--- src/rtl/muldiv_seq_pkg.sv ---
// Shared types for the iterative multiply/divide sequencer.
// Operation codes, sequencer states and the ALU opcode defines.
`ifndef ADD
`define ADD 6'b100000
`endif
`ifndef SUB
`define SUB 6'b100010
`endif

package muldiv_seq_pkg;

  typedef enum logic [1:0] {
    OP_MUL   = 2'b00,
    OP_MULHU = 2'b01,
    OP_DIVU  = 2'b10,
    OP_REMU  = 2'b11
  } op_e;

  typedef enum logic [1:0] {
    IDLE = 2'b00,
    RUN  = 2'b01,
    DONE = 2'b10
  } state_e;

  function automatic logic is_div(input logic [1:0] op);
    return op[1];
  endfunction

  function automatic logic sel_hi(input logic [1:0] op);
    return op[0];
  endfunction

endpackage

--- src/rtl/muldiv_seq.sv ---
// Iterative unsigned MUL/MULHU/DIVU/REMU sequencer.
// Borrows the shared execute-stage ALU for every add/subtract step.
module muldiv_seq
  import muldiv_seq_pkg::*;
#(
  parameter int XLEN  = 32,
  parameter int CNT_W = 5
) (
  input  logic            clock,
  input  logic            reset_n,
  input  logic            start,
  input  logic            kill,
  input  logic [1:0]      op,
  input  logic [XLEN-1:0] src_a,
  input  logic [XLEN-1:0] src_b,
  output logic            busy,
  output logic            done,
  output logic [XLEN-1:0] result,
  output logic [5:0]      alu_control,
  output logic [XLEN-1:0] alu_op_a,
  output logic [XLEN-1:0] alu_op_b,
  input  logic [XLEN-1:0] alu_result
);

  state_e          state_q;
  op_e             op_q;
  logic [CNT_W-1:0] cnt_q;
  logic [XLEN-1:0] acc_q;
  logic [XLEN-1:0] acc_d;
  logic [XLEN-1:0] sh_q;
  logic [XLEN-1:0] sh_d;
  logic [XLEN-1:0] opb_q;
  logic [XLEN-1:0] res_q;
  logic            busy_q;
  logic            done_q;

  logic [XLEN-1:0] shifted;
  logic            top;
  logic            sub_ok;
  logic            carry;
  logic            run_mul;
  logic            run_div;
  logic [XLEN-1:0] res_sel;
  logic            last_iter;
  logic            div_zero;

  assign busy   = busy_q;
  assign done   = done_q;
  assign result = res_q;

  // acc holds hi (mul) or rem (div); sh holds lo or quo
  assign shifted = {acc_q[XLEN-2:0], sh_q[XLEN-1]};
  assign top     = acc_q[XLEN-1];
  assign sub_ok  = top | (shifted >= opb_q);
  assign carry   = alu_result < acc_q;

  assign run_mul = (state_q == RUN) & ~is_div(op_q);
  assign run_div = (state_q == RUN) & is_div(op_q);

  assign last_iter = cnt_q == CNT_W'(XLEN - 1);
  assign div_zero  = is_div(op) & (src_b == '0);

  always_comb begin
    alu_control = `ADD;
    alu_op_a    = '0;
    alu_op_b    = '0;
    unique case (1'b1)
      run_mul: begin
        alu_control = `ADD;
        alu_op_a    = acc_q;
        alu_op_b    = opb_q;
      end
      run_div: begin
        alu_control = `SUB;
        alu_op_a    = shifted;
        alu_op_b    = opb_q;
      end
      default: ;
    endcase
  end

  always_comb begin
    acc_d = acc_q;
    sh_d  = sh_q;
    if (is_div(op_q)) begin
      if (sub_ok) begin
        acc_d = alu_result;
        sh_d  = {sh_q[XLEN-2:0], 1'b1};
      end else begin
        acc_d = shifted;
        sh_d  = {sh_q[XLEN-2:0], 1'b0};
      end
    end else begin
      if (sh_q[0]) begin
        acc_d = {carry, alu_result[XLEN-1:1]};
        sh_d  = {alu_result[0], sh_q[XLEN-1:1]};
      end else begin
        acc_d = {1'b0, acc_q[XLEN-1:1]};
        sh_d  = {acc_q[0], sh_q[XLEN-1:1]};
      end
    end
  end

  assign res_sel = sel_hi(op_q) ? acc_d : sh_d;

  always_ff @(posedge clock or negedge reset_n) begin
    if (!reset_n) begin
      state_q <= IDLE;
      op_q    <= OP_MUL;
      cnt_q   <= '0;
      acc_q   <= '0;
      sh_q    <= '0;
      opb_q   <= '0;
      res_q   <= '0;
      busy_q  <= 1'b0;
      done_q  <= 1'b0;
    end else begin
      done_q <= 1'b0;
      unique case (state_q)
        IDLE: begin
          if (start && !kill) begin
            op_q   <= op_e'(op);
            cnt_q  <= '0;
            acc_q  <= '0;
            sh_q   <= is_div(op) ? src_a : src_b;
            opb_q  <= is_div(op) ? src_b : src_a;
            busy_q <= 1'b1;
            if (div_zero) begin
              state_q <= DONE;
              done_q  <= 1'b1;
              res_q   <= sel_hi(op) ? src_a : '1;
            end else begin
              state_q <= RUN;
            end
          end
        end
        RUN: begin
          if (kill) begin
            state_q <= IDLE;
            busy_q  <= 1'b0;
          end else begin
            acc_q <= acc_d;
            sh_q  <= sh_d;
            cnt_q <= cnt_q + 1'b1;
            if (last_iter) begin
              state_q <= DONE;
              done_q  <= 1'b1;
              res_q   <= res_sel;
            end
          end
        end
        DONE: begin
          state_q <= IDLE;
          busy_q  <= 1'b0;
        end
        default: begin
          state_q <= IDLE;
          busy_q  <= 1'b0;
        end
      endcase
    end
  end

endmodule

--- config.mk ---
export PLATFORM = asap7
export DESIGN_NAME = muldiv_seq
export DESIGN_NICKNAME = d
export VERILOG_FILES = /design/src/rtl/muldiv_seq_pkg.sv /design/src/rtl/muldiv_seq.sv
export SDC_FILE = /design/constraint.sdc
export NUM_CORES = 1
export LEC_CHECK = 0
export ABC_CLOCK_PERIOD_IN_PS = 590
export BUFFER_PORTS_ARGS = -buffer_cell BUFx4_ASAP7_75t_R
export CAP_MARGIN = 5
export CORE_UTILIZATION = 50
export CORNER = BC
export CTS_CLUSTER_DIAMETER = 25
export DETAILED_ROUTE_END_ITERATION = 10
export PLACE_DENSITY = 0.7
export REMOVE_ABC_BUFFERS = 1
export SLEW_MARGIN = 20
export SYNTH_ARGS = -nofsm -noshare
export SYNTH_HDL_FRONTEND = slang
export SYNTH_SLANG_ARGS = --single-unit
--- constraint.sdc ---
# times in ps, capacitances in fF
create_clock -name clock -period 590 [get_ports clock]
set_input_delay 118 -clock clock [delete_from_list [all_inputs] [get_ports clock]]
set_output_delay 118 -clock clock [all_outputs]
set_load 2 [all_outputs]
After elaboration in Yosys (flattened, before gate mapping)

Index checks and enable logic that the tools add are counted.

Register bits after elaboration: 139
Bits of input ports: 102
Output and inout port bits: 104
Word-level logic and storage cells: 76

Add/subtract/negate cells: 1
Order comparisons: 2
Equality and inequality tests: 8
Muxes and demuxes: 40
Bitwise operators: 5
Reductions and logical operators: 11

Operator list:

| operator                                      | count |
|---|---|
| two-way mux 32 bit                            | 18 |
| case mux 32 bit (2 select lines)              | 4 |
| >= comparator 32 bit                          | 1 |
| zero test 32 bit                              | 1 |
| less-than comparator 32 bit                   | 1 |
| two-way mux 2 bit                             | 5 |
| two-way mux 5 bit                             | 2 |
| != test 2 bit, second input constant          | 5 |
| case mux 5 bit (2 select lines)               | 1 |
| two-way mux 1 bit                             | 7 |
| AND reduction 2 bit                           | 3 |
| adder 5 x 1 -> 5 bit, second input constant   | 1 |
| == test 5 bit, second input constant          | 1 |
| AND reduction 5 bit                           | 1 |
| case mux 1 bit (2 select lines)               | 2 |
| case mux 2 bit (2 select lines)               | 1 |
| AND 1 bit                                     | 3 |
| != test 3 bit, second input constant          | 1 |
| AND reduction 3 bit                           | 1 |
| == test 2 x 1 -> 1 bit, second input constant | 1 |
| zero test 2 bit                               | 1 |
| nonzero test 2 bit                            | 1 |
| OR reduction 2 bit                            | 1 |
| logical AND 1 bit                             | 1 |
| 3 further kinds                               | 3 |

Logic depth before layout (Yosys ltp)

Gate-level depths: netlist of the first run.

Depth in word-level cells: 8
Gate-level depth with buffers: 12
Gate-level depth less buffers: 9

Worst setup path after synthesis of the first run

Ideal clock, no wire load.

Path type: input to register
Start point: input port src_b[4]
End point: register res_q[18], in the netlist result[18]
Setup time: 14.8 ps
Data arrival time: 357.6 ps
Data required time: 575.2 ps
Slack: 217.6 ps
Stages: 10
Buffers on the path: 2
Path through: OR4x1 -> OR5x1 -> OR4x1 -> OR4x1 -> OR4x1 -> AO221x1 -> BUFx6f -> BUFx2 -> NAND2x1 -> OA211x2

Longest elaborated chain between the ends: 4

RTL lines:

| item                                 | line              | RTL |
|---|---|---|
| start, declared                      | muldiv_seq.sv:15  | `input logic [XLEN-1:0] src_b,` |
| zero test 32 bit                     | muldiv_seq.sv:61  | `assign div_zero = is_div(op) & (src_b == '0);` |
| AND 1 bit                            | muldiv_seq.sv:61  |  |
| != test 2 bit (no source line)       | --                |  |
| AND reduction 5 bit (no source line) | --                |  |
| end signal, assigned                 | muldiv_seq.sv:131 | `res_q <= sel_hi(op) ? src_a : '1;` |
| end signal, assigned                 | muldiv_seq.sv:148 | `res_q <= res_sel;` |
| end, declared                        | muldiv_seq.sv:33  | `logic [XLEN-1:0] res_q;` |

No other way between the ends.
A chain may end at the register's enable or synchronous reset.

Worst setup path in the final report of the first run

Start point: register state_q[1]
End point: output port alu_op_a[0]

Longest elaborated chain between the ends: 3

RTL lines:

| item                                 | line                               | RTL |
|---|---|---|
| start, declared                      | muldiv_seq.sv:25                   | `state_e state_q;` |
| start signal, assigned               | muldiv_seq.sv:108                  | `state_q <= IDLE;` |
| start signal, assigned               | muldiv_seq.sv:129                  | `state_q <= DONE;` |
| start signal, assigned               | muldiv_seq.sv:133                  | `state_q <= RUN;` |
| == test 2 x 1 -> 1 bit (*)           | muldiv_seq.sv:57, muldiv_seq.sv:58 |  |
| AND 1 bit (on tied branches)         | muldiv_seq.sv:58, muldiv_seq.sv:57 |  |
| case mux 32 bit (2 select lines) (*) | muldiv_seq.sv:67                   | `unique case (1'b1)` |
| end, declared                        | muldiv_seq.sv:20                   | `output logic [XLEN-1:0] alu_op_a,` |

Every way passes the cells marked *; elsewhere a longest branch is shown, timed or not.

==> summary.md, run 1 <==
| Metric | Value |
|---|---|
| Run status | `completed` |
| Max Clk Rate | `2090 MHz` |
| Post-synthesis to final-layout area growth | `16.1%` |
| Portion of total power attributed to the clock network | `15.3%` |
| Via density per instance | `8.37` |
| Setup slack of the worst register-to-register path | `150 ps` |
| Die span in x | `20.9 um` |
| Number of nets in the finished design | `1,817` |
| Vias post-DR | `15,615` |
| Post-synthesis cell area | `178 um^2` |
| RD Place Congestion | `0.592` |
| Number of I/O pins | `206` |
| Most numerous cell in the Yosys netlist | `NAND2x1_ASAP7_75t_R` |
| Global-route usage over all layers | `13.9%` |
| Finished layout cell area | `206 um^2` |
| Startpoint type of the worst setup path | `flop` |
| Initial Utilization | `50.8%` |
| WHS Path Cells | `1` |
| First-pass GRT wire length | `7550 um` |
| Category of the worst setup path capture point | `output pin` |
| Die outline area | `435 um^2` |
| Num Clock Sinks | `139` |
| Maximum clock path buffer count | `2` |
| Peak VDD IR | `3.53 mV` |
| Vias in the first global route | `13,360` |
| Number of endpoints failing setup at the final stage | `0` |
| Prevailing post-synth register cell | `DFFASRHQNx1_ASAP7_75t_R` |
| Arrival @ worst endpoint | `361 ps` |
| Fraction of synthesis flops using an asynchronous set or reset pin | `100%` |
| Pins Over Slew Limit | `0` |
| # fillers | `1,962` |
| Sw power | `1010 uW` |
| Placement row count | `69` |
| Actual slew at the worst max-slew pin | `239 ps` |
| Per-instance average area after synthesis | `0.120 um^2` |
| Total Wirelength | `5100 um` |
| Largest cells by area after synthesis | `DFFASRHQNx1_ASAP7_75t_R (30%), OA211x2_ASAP7_75t_R (11%), NAND2x1_ASAP7_75t_R (9.0%), BUFx2_ASAP7_75t_R (5.1%), OA21x2_ASAP7_75t_R (4.8%)` |
| Total DRC errors in the routed layout | `0` |
| Total leakage power | `0.121 uW` |
| CTS H-tree depth | `4` |
| Critical setup path kind | `flop to output pin` |
| Relative max-transition margin | `25.5%` |
| Antenna diode count | `0` |
| Areal power density over the cells | `12,100 nW/um^2` |
| Y dimension of the die | `20.9 um` |
| Area of all sequential standard cells | `52.7 um^2` |
| Endpoint required time on the critical path | `472 ps` |
| Maximum capacitance violations | `0` |
| Synthesis-stage register bit count | `139` |
| M4 global-route usage | `2.89%` |
| Synth unique cells | `37` |
| Area of combinational cells with multiple inputs | `106 um^2` |
| GRT busiest layer | `M2` |
| Share of the synthesized area in the top cell type | `29.6%` |
| Post-synthesis cell type with the largest combined area | `DFFASRHQNx1_ASAP7_75t_R` |
| Part of the Yosys area used for sequential elements | `29.6%` |
| Hold Path End | `opb_q[0]` |
| Grt M3 use | `27.8%` |
| DR pass1 iterations | `4` |
| Worst-case reg-to-reg path depth | `5` |
| Path class of the lowest-slack min-delay path | `flop to flop` |
| Number of buffers added to fix hold violations after cts | `0` |
| Worst skew pair latency | `65 ps` |
| Setup repair after global routing missed its margin | `no` |
| Proportion of total power due to net switching | `40.5%` |
| Hold path startpoint | `opb_q[0]` |
| Cell-internal power | `1490 uW` |
| CTS Root Cell | `BUFx4_ASAP7_75t_R` |
| Post_cts resized | `0` |
| Cell area after placement | `200 um^2` |
| Hold Fails Final Rpt | `0` |
| Fraction of layout instances using a drive strength above 1 | `38.1%` |
| Endpoint of the worst register-to-register path | `result[19]` |
| M2 Track Usage GR | `34.0%` |
| Leading cell types by count after synthesis | `NAND2x1_ASAP7_75t_R (182), INVx1_ASAP7_75t_R (180), OA211x2_ASAP7_75t_R (162)` |
| DRC violation total after the first TritonRoute iteration | `536` |
| Wire length per cell after detailed routing | `2.73 um` |
| CTS buffer count | `17` |
| Clock transition at path regs | `15 ps` |
| Mapped Cells | `1,477` |
| Global route total overflow | `0` |
| Overall power | `2500 uW` |
| Gate power share | `54.8%` |
| CTS tree | `built` |
| Buffers on Ports | `200` |
| Crit path time final | `479 ps` |
| Area of the core | `350 um^2` |
| Sequential group share of total power | `30.0%` |
| Post-route clock skew | `5.22 ps` |
| Post-route antenna net violation count | `0` |
| Final worst-path cycle share | `81.2%` |
| Origin of the critical flop-to-flop path | `state_q[1]` |
| Number of buffers added for setup after CTS | `0` |
| Max Fanout on Critical Path | `61` |
| Warnings, synthesis | `1` |
| Maximum number of pins on one net before global-route repair | `113` |
| Detailed placement HPWL | `3420 um` |
## state kept, by name, summed over array words and instances, names as in the netlist
name / count
op_q: 2
state_q: 2
result: 32
busy: 1
done: 1
sh_q: 32
acc_q: 32
cnt_q: 5
opb_q: 32
## area by class of cell
| class | instances | area share [%] |
|---|---|---|
| Tie cell | 144 | 3.05 |
| Clock buffer | 22 | 2.14 |
| Clock inverter | 10 | 0.537 |
| Inverter | 180 | 3.83 |
| Timing Repair Buffer | 218 | 11.4 |
| Multi-Input combinational cell | 1015 | 51.6 |
| Sequential cell | 139 | 25.5 |
| Tap cell | 138 | 1.95 |
## routing by layer
metal,wire (um),vias up
M1,-,5474
M2,1810,8615
M3,2500,1375
M4,657,149
M5,140,2
M6,2,0
M7,0,-
## critical path, stage by stage, from the launching register on
cell	delay, ps
DFFASRHQNx1_ASAP7_75t_R	101
AND2x2_ASAP7_75t_R	92
OA211x2_ASAP7_75t_R	62
BUFx4_ASAP7_75t_R	21
## power groups by stage
| stage | clock network (uW) | logic, uW | registers, uW |
|---|---|---|---|
| global route | 396 | 1420 | 758 |
| floorplan | 0 | 1090 | 747 |
| detailed placement | 0 | 1340 | 754 |
| finish | 383 | 1370 | 750 |
| CTS | 384 | 1350 | 747 |
| global placement | 0 | 1340 | 754 |
## stage by stage
step | setup TNS, ps | std cells | worst slack (ps) | utilization [%] | hold WS [ps]
after global routing | 0 | 1866 | 108 | 58.9 | 41.9
after CTS | 0 | 1862 | 120 | 58.6 | 40.2
after global placement | 0 | 1828 | 133 | 56.8 | 39.1
after detailed placement | 0 | 1830 | 125 | 57.0 | 40.0
final | 0 | 1866 | 111 | 58.9 | 40.1
after floorplan | -19838 | 1478 | -339 | - | 38.0
## how the worst max path moves through the flow
| stage | from | endpoint | slack, ps | cells past startpoint |
|---|---|---|---|---|
| after floorplan | op_q[1] | alu_op_a[31] | -339 | 3 |
| after global placement | src_b[4] | result[31] | 133 | 11 |
| after detailed placement | src_b[4] | result[31] | 125 | 11 |
| after CTS | state_q[1] | alu_op_a[31] | 120 | 3 |
| after global routing | state_q[1] | alu_op_a[31] | 108 | 3 |
| final | state_q[1] | alu_op_a[0] | 111 | 3 |
## logic make-up (layout without fill, tap and decap cells)
kind of cell             after synthesis  in the layout  share of synthesized area [%]
AO/OA/AOI/OAI                        494            494                           31.9
buffers and inverters                321            430                           10.5
flip-flops                           139            139                           29.6
AND/OR/NAND/NOR                      470            470                           23.5
other                                  2            144                         0.0492
XOR/XNOR                              42             42                           3.79
adder cells (fa/ha/maj)                9              9                          0.664
## placed cells by master (no fill, tap or decap), types with 4 or more instances in the layout
cell type                synthesis  final
AND2x2_ASAP7_75t_R              93     93
XOR2x2_ASAP7_75t_R              20     20
AOI21x1_ASAP7_75t_R             36     36
XNOR2x2_ASAP7_75t_R             22     22
DFFASRHQNx1_ASAP7_75t_R        139    139
BUFx3_ASAP7_75t_R               10     10
NAND2x1_ASAP7_75t_R            182    180
OR5x1_ASAP7_75t_R                5      5
NOR2x1_ASAP7_75t_R              77     77
INVx1_ASAP7_75t_R              180    179
OA211x2_ASAP7_75t_R            162    162
BUFx4_ASAP7_75t_R                0    201
INVx3_ASAP7_75t_R                0      4
AO32x1_ASAP7_75t_R              36     36
AND3x1_ASAP7_75t_R              15     15
AO221x1_ASAP7_75t_R             50     49
OR2x2_ASAP7_75t_R                6      6
AO21x1_ASAP7_75t_R              89     89
OR4x1_ASAP7_75t_R                9      9
TIELOx1_ASAP7_75t_R              1      4
BUFx16f_ASAP7_75t_R              0      6
OR3x1_ASAP7_75t_R               70     70
OA221x2_ASAP7_75t_R              4      4
TIEHIx1_ASAP7_75t_R              1    140
BUFx10_ASAP7_75t_R               0     16
OAI21x1_ASAP7_75t_R              4      4
OA21x2_ASAP7_75t_R              84     84
MAJx2_ASAP7_75t_R                9      9
AO22x1_ASAP7_75t_R              16     16
AND4x1_ASAP7_75t_R               8      8
Power figures use the tool's default switching activity.
==> run 2: changes to the inputs <==
--- a/config.mk
+++ b/config.mk
@@ -5,14 +5,15 @@
 export SDC_FILE = /design/constraint.sdc
 export NUM_CORES = 1
 export LEC_CHECK = 0
-export ABC_CLOCK_PERIOD_IN_PS = 590
+export ABC_AREA = 1
+export ABC_CLOCK_PERIOD_IN_PS = 420
 export BUFFER_PORTS_ARGS = -buffer_cell BUFx4_ASAP7_75t_R
 export CAP_MARGIN = 5
 export CORE_UTILIZATION = 50
 export CORNER = BC
 export CTS_CLUSTER_DIAMETER = 25
 export DETAILED_ROUTE_END_ITERATION = 10
-export PLACE_DENSITY = 0.7
+export PLACE_DENSITY = 0.72
 export REMOVE_ABC_BUFFERS = 1
 export SLEW_MARGIN = 20
 export SYNTH_ARGS = -nofsm -noshare
==> constraint.sdc (replaced) <==
# times in ps, capacitances in fF
create_clock -name clock -period 420 [get_ports clock]
set_input_delay 84 -clock clock [delete_from_list [all_inputs] [get_ports clock]]
set_output_delay 84 -clock clock [all_outputs]
set_load 2 [all_outputs]
==> run 2 against run 1 <==
Against the previous run:
- critical path depth unchanged
- synthesized area up 3.4%
- count of clock-buffer cells in the layout down 4
- setup slack worse by 63 ps
- via count down 2.4%
- clock skew up 1.2 ps
- register-to-register slack worse by 60 ps
- cell area up 2.7%
- combinational power up 93%
- largest power group unchanged
==> summary.md, run 2 <==
| Metric | Value |
|---|---|
| Run status | `completed` |
| Prevailing post-synth register cell | `DFFASRHQNx1_ASAP7_75t_R` |
| Post-synthesis to final-layout area growth | `15.4%` |
| Synthesis-stage register bit count | `139` |
| Post-route clock skew | `6.42 ps` |
| Total leakage power | `0.113 uW` |
| Fraction of synthesis flops using an asynchronous set or reset pin | `100%` |
| Post_cts resized | `0` |
| Buffers on Ports | `200` |
| Number of endpoints failing setup at the final stage | `0` |
| Endpoint required time on the critical path | `336 ps` |
| Antenna diode count | `0` |
| Hold Fails Final Rpt | `0` |
| CTS tree | `built` |
| Num Clock Sinks | `139` |
| Routed M4 length | `628 um` |
| Y dimension of the die | `21.2 um` |
| Detailed placement HPWL | `3560 um` |
| Worst skew pair latency | `67 ps` |
| Kind of cell adding the most delay to the critical path | `simple AND/OR/NAND/NOR gates` |
| Sequential group share of total power | `24.1%` |
| Post-synthesis cell area | `184 um^2` |
| Setup slack of the worst register-to-register path | `90 ps` |
| Crit path capture | `alu_op_a[8]` |
| Clock transition at path regs | `13 ps` |
| Area of combinational cells with multiple inputs | `111 um^2` |
| Largest cells by area after synthesis | `DFFASRHQNx1_ASAP7_75t_R (29%), OAI21x1_ASAP7_75t_R (8.6%), AO21x1_ASAP7_75t_R (8.2%), AOI21x1_ASAP7_75t_R (7.7%), NAND2x1_ASAP7_75t_R (7.0%)` |
| First-pass GRT wire length | `7540 um` |
| Global-route usage over all layers | `13.3%` |
| Relative max-transition margin | `20.1%` |
| Post-route antenna net violation count | `0` |
| Total Wirelength | `4990 um` |
| Vias post-DR | `15,247` |
| Mapped Cells | `1,512` |
| Via density per instance | `7.89` |
| Share of the synthesized area in the top cell type | `28.7%` |
| Proportion of total power due to net switching | `47.9%` |
| Finished layout cell area | `212 um^2` |
| Slowest-stage cell, CP | `AND3x1_ASAP7_75t_R` |
| CTS H-tree depth | `4` |
| Worst-case reg-to-reg path depth | `8` |
| Post-placement worst setup slack | `96.8 ps` |
| Startpoint type of the worst setup path | `flop` |
| Buf/Inv on CP | `1` |
| Arrival @ worst endpoint | `289 ps` |
| Post-synthesis cell type with the largest combined area | `DFFASRHQNx1_ASAP7_75t_R` |
| Maximum clock path buffer count | `2` |
| Setup repair after global routing missed its margin | `no` |
| Max Fanout on Critical Path | `32` |
| Category of the worst setup path capture point | `output pin` |
| RD Place Congestion | `0.579` |
| Number of buffers added for setup after CTS | `0` |
| Max Clk Rate | `2680 MHz` |
| Pins Over Slew Limit | `0` |
| Per-instance average area after synthesis | `0.122 um^2` |
| DR pass1 iterations | `4` |
| Origin of the critical flop-to-flop path | `state_q[1]` |
| Final worst-path cycle share | `88.7%` |
| Final critical-path setup slack | `47.3 ps` |
| Number of buffers added to fix hold violations after cts | `0` |
| Path class of the lowest-slack min-delay path | `primary input to asynchronous set/reset pin` |
| CTS buffer count | `17` |
| Peak VDD IR | `5.90 mV` |
| Total number of cells along the worst setup path | `3` |
| Slowest Stage Delay on Critical Path | `90 ps` |
| Area of the core | `361 um^2` |
| Initial Utilization | `50.9%` |
| Area of all sequential standard cells | `52.7 um^2` |
| Total DRC errors in the routed layout | `0` |
| Portion of total power attributed to the clock network | `12.0%` |
| Cell area after placement | `206 um^2` |
| Die outline area | `448 um^2` |
| Most numerous cell in the Yosys netlist | `INVx1_ASAP7_75t_R` |
| Critical setup path kind | `flop to output pin` |
| Wire length per cell after detailed routing | `2.58 um` |
| Warnings, synthesis | `1` |
| Global route total overflow | `0` |
| Crit path cell chain | `AND3x1 > AO22x1 > BUFx4` |
| Fraction of layout instances using a drive strength above 1 | `26.7%` |
| Areal power density over the cells | `19,500 nW/um^2` |
| Maximum number of pins on one net before global-route repair | `99` |
| Vias in the first global route | `13,646` |
| Cell-internal power | `2150 uW` |
| Most frequent cells in the layout | `BUFx4_ASAP7_75t_R (201), INVx1_ASAP7_75t_R (190), AO21x1_ASAP7_75t_R (172), NAND2x1_ASAP7_75t_R (146), TIEHIx1_ASAP7_75t_R (140)` |
| Die span in x | `21.2 um` |
| Endpoint of the worst register-to-register path | `result[15]` |
| Detail Route M3 WL | `2460 um` |
| # fillers | `2,090` |
| CTS Root Cell | `BUFx4_ASAP7_75t_R` |
| Number of I/O pins | `206` |
| Maximum capacitance violations | `0` |
| Placement row count | `70` |
| Crit path time final | `373 ps` |
| Synth unique cells | `40` |
| Sw power | `1970 uW` |
| DRC violation total after the first TritonRoute iteration | `238` |
| Part of the Yosys area used for sequential elements | `28.7%` |
| Leading cell types by count after synthesis | `INVx1_ASAP7_75t_R (193), AO21x1_ASAP7_75t_R (172), NAND2x1_ASAP7_75t_R (146)` |
| M2 layer wirelength in the final routing | `1760 um` |
| Number of nets in the finished design | `1,882` |
| Most common cell after layout, fill and taps aside | `BUFx4_ASAP7_75t_R` |
| Start point of the critical path | `op_q[1]` |
| Actual slew at the worst max-slew pin | `256 ps` |
| Gate power share | `63.9%` |
run 2: changes by cell type after synthesis, moves of 35 or more:
cell	change
OAI21x1_ASAP7_75t_R	+132
OA211x2_ASAP7_75t_R	-102
AOI21x1_ASAP7_75t_R	+85
AO21x1_ASAP7_75t_R	+83
OR3x1_ASAP7_75t_R	-70
AND2x2_ASAP7_75t_R	-56
AO221x1_ASAP7_75t_R	-50
NOR2x1_ASAP7_75t_R	+47
OA21x2_ASAP7_75t_R	-38
AO22x1_ASAP7_75t_R	+37
NAND2x1_ASAP7_75t_R	-36
AO32x1_ASAP7_75t_R	-35
run 2: power by group through the flow:
stage                     clock [uW]  sequential, uW  combinational, uW
after global placement             0             998               2580
after floorplan                    0            1020               2180
after detailed placement           0            1000               2610
after global routing             512            1000               2730
after CTS                        494             991               2610
final                            495             992               2640
run 2: worst min path at each step:
stage / slack [ps] / end / startpoint / cells after the start
2_1_floorplan: 38 / sh_q[10] / sh_q[10] / 1
3_3_place_gp: 39 / sh_q[30] / sh_q[30] / 1
3_5_place_dp: 39 / sh_q[30] / sh_q[30] / 1
4_1_cts: 39 / op_q[0] / op[0] / 2
5_1_grt: 25 / opb_q[18] / reset_n / 1
6_report: 24 / opb_q[18] / reset_n / 1
run 2: kinds of logic (layout without fill, tap and decap cells):
| logic type | count (synthesis) | count (layout) | synth area share (%) |
|---|---|---|---|
| other | 2 | 144 | 0.0476 |
| adder cells (fa/ha/maj) | 4 | 4 | 0.286 |
| flip-flops | 139 | 139 | 28.7 |
| XOR/XNOR | 42 | 42 | 3.69 |
| buffers and inverters | 321 | 460 | 10.8 |
| AND/OR/NAND/NOR | 372 | 372 | 18.4 |
| AO/OA/AOI/OAI | 632 | 632 | 38.1 |
run 2: per-layer routing:
metal	vias to the layer above	GRT usage, %	share of wire (%)
M7	-	0	0
M6	0	0	0
M5	0	2.86	2.8
M4	154	3.36	13
M3	1203	26.9	49
M2	8419	31.7	35
M1	5471	-	-
run 2: worst reg2reg max path, stage delays in order (launching register included):
cell                     delay [ps]
DFFASRHQNx1_ASAP7_75t_R          68
BUFx3_ASAP7_75t_R                33
INVx1_ASAP7_75t_R                12
NOR2x1_ASAP7_75t_R               12
BUFx3_ASAP7_75t_R                39
AOI21x1_ASAP7_75t_R              29
NAND2x2_ASAP7_75t_R              74
NOR2x1_ASAP7_75t_R               37
AOI21x1_ASAP7_75t_R              11
run 2: area by class of cell:
type	instances	share of cell area, %
multi-input cells	1050	52.4
flip-flops and latches	139	24.9
repair buffers	228	11.0
inverters	200	4.20
tie cells	144	2.97
well taps	140	1.93
clock buffers	18	1.62
clock inverters	14	0.929
run 2: through the flow:
| step | utilization, % | total power (uW) | hold WS, ps | cells | TNS (ps) |
|---|---|---|---|---|---|
| 3_5_place_dp | 57.1 | 3610 | 38.8 | 1900 | 0 |
| 6_report | 58.7 | 4120 | 23.6 | 1933 | 0 |
| 3_3_place_gp | 57.1 | 3580 | 38.8 | 1900 | 0 |
| 2_1_floorplan | - | 3210 | 37.7 | 1533 | -18791 |
| 5_1_grt | 58.7 | 4250 | 24.7 | 1933 | 0 |
| 4_1_cts | 58.6 | 4100 | 38.8 | 1932 | 0 |
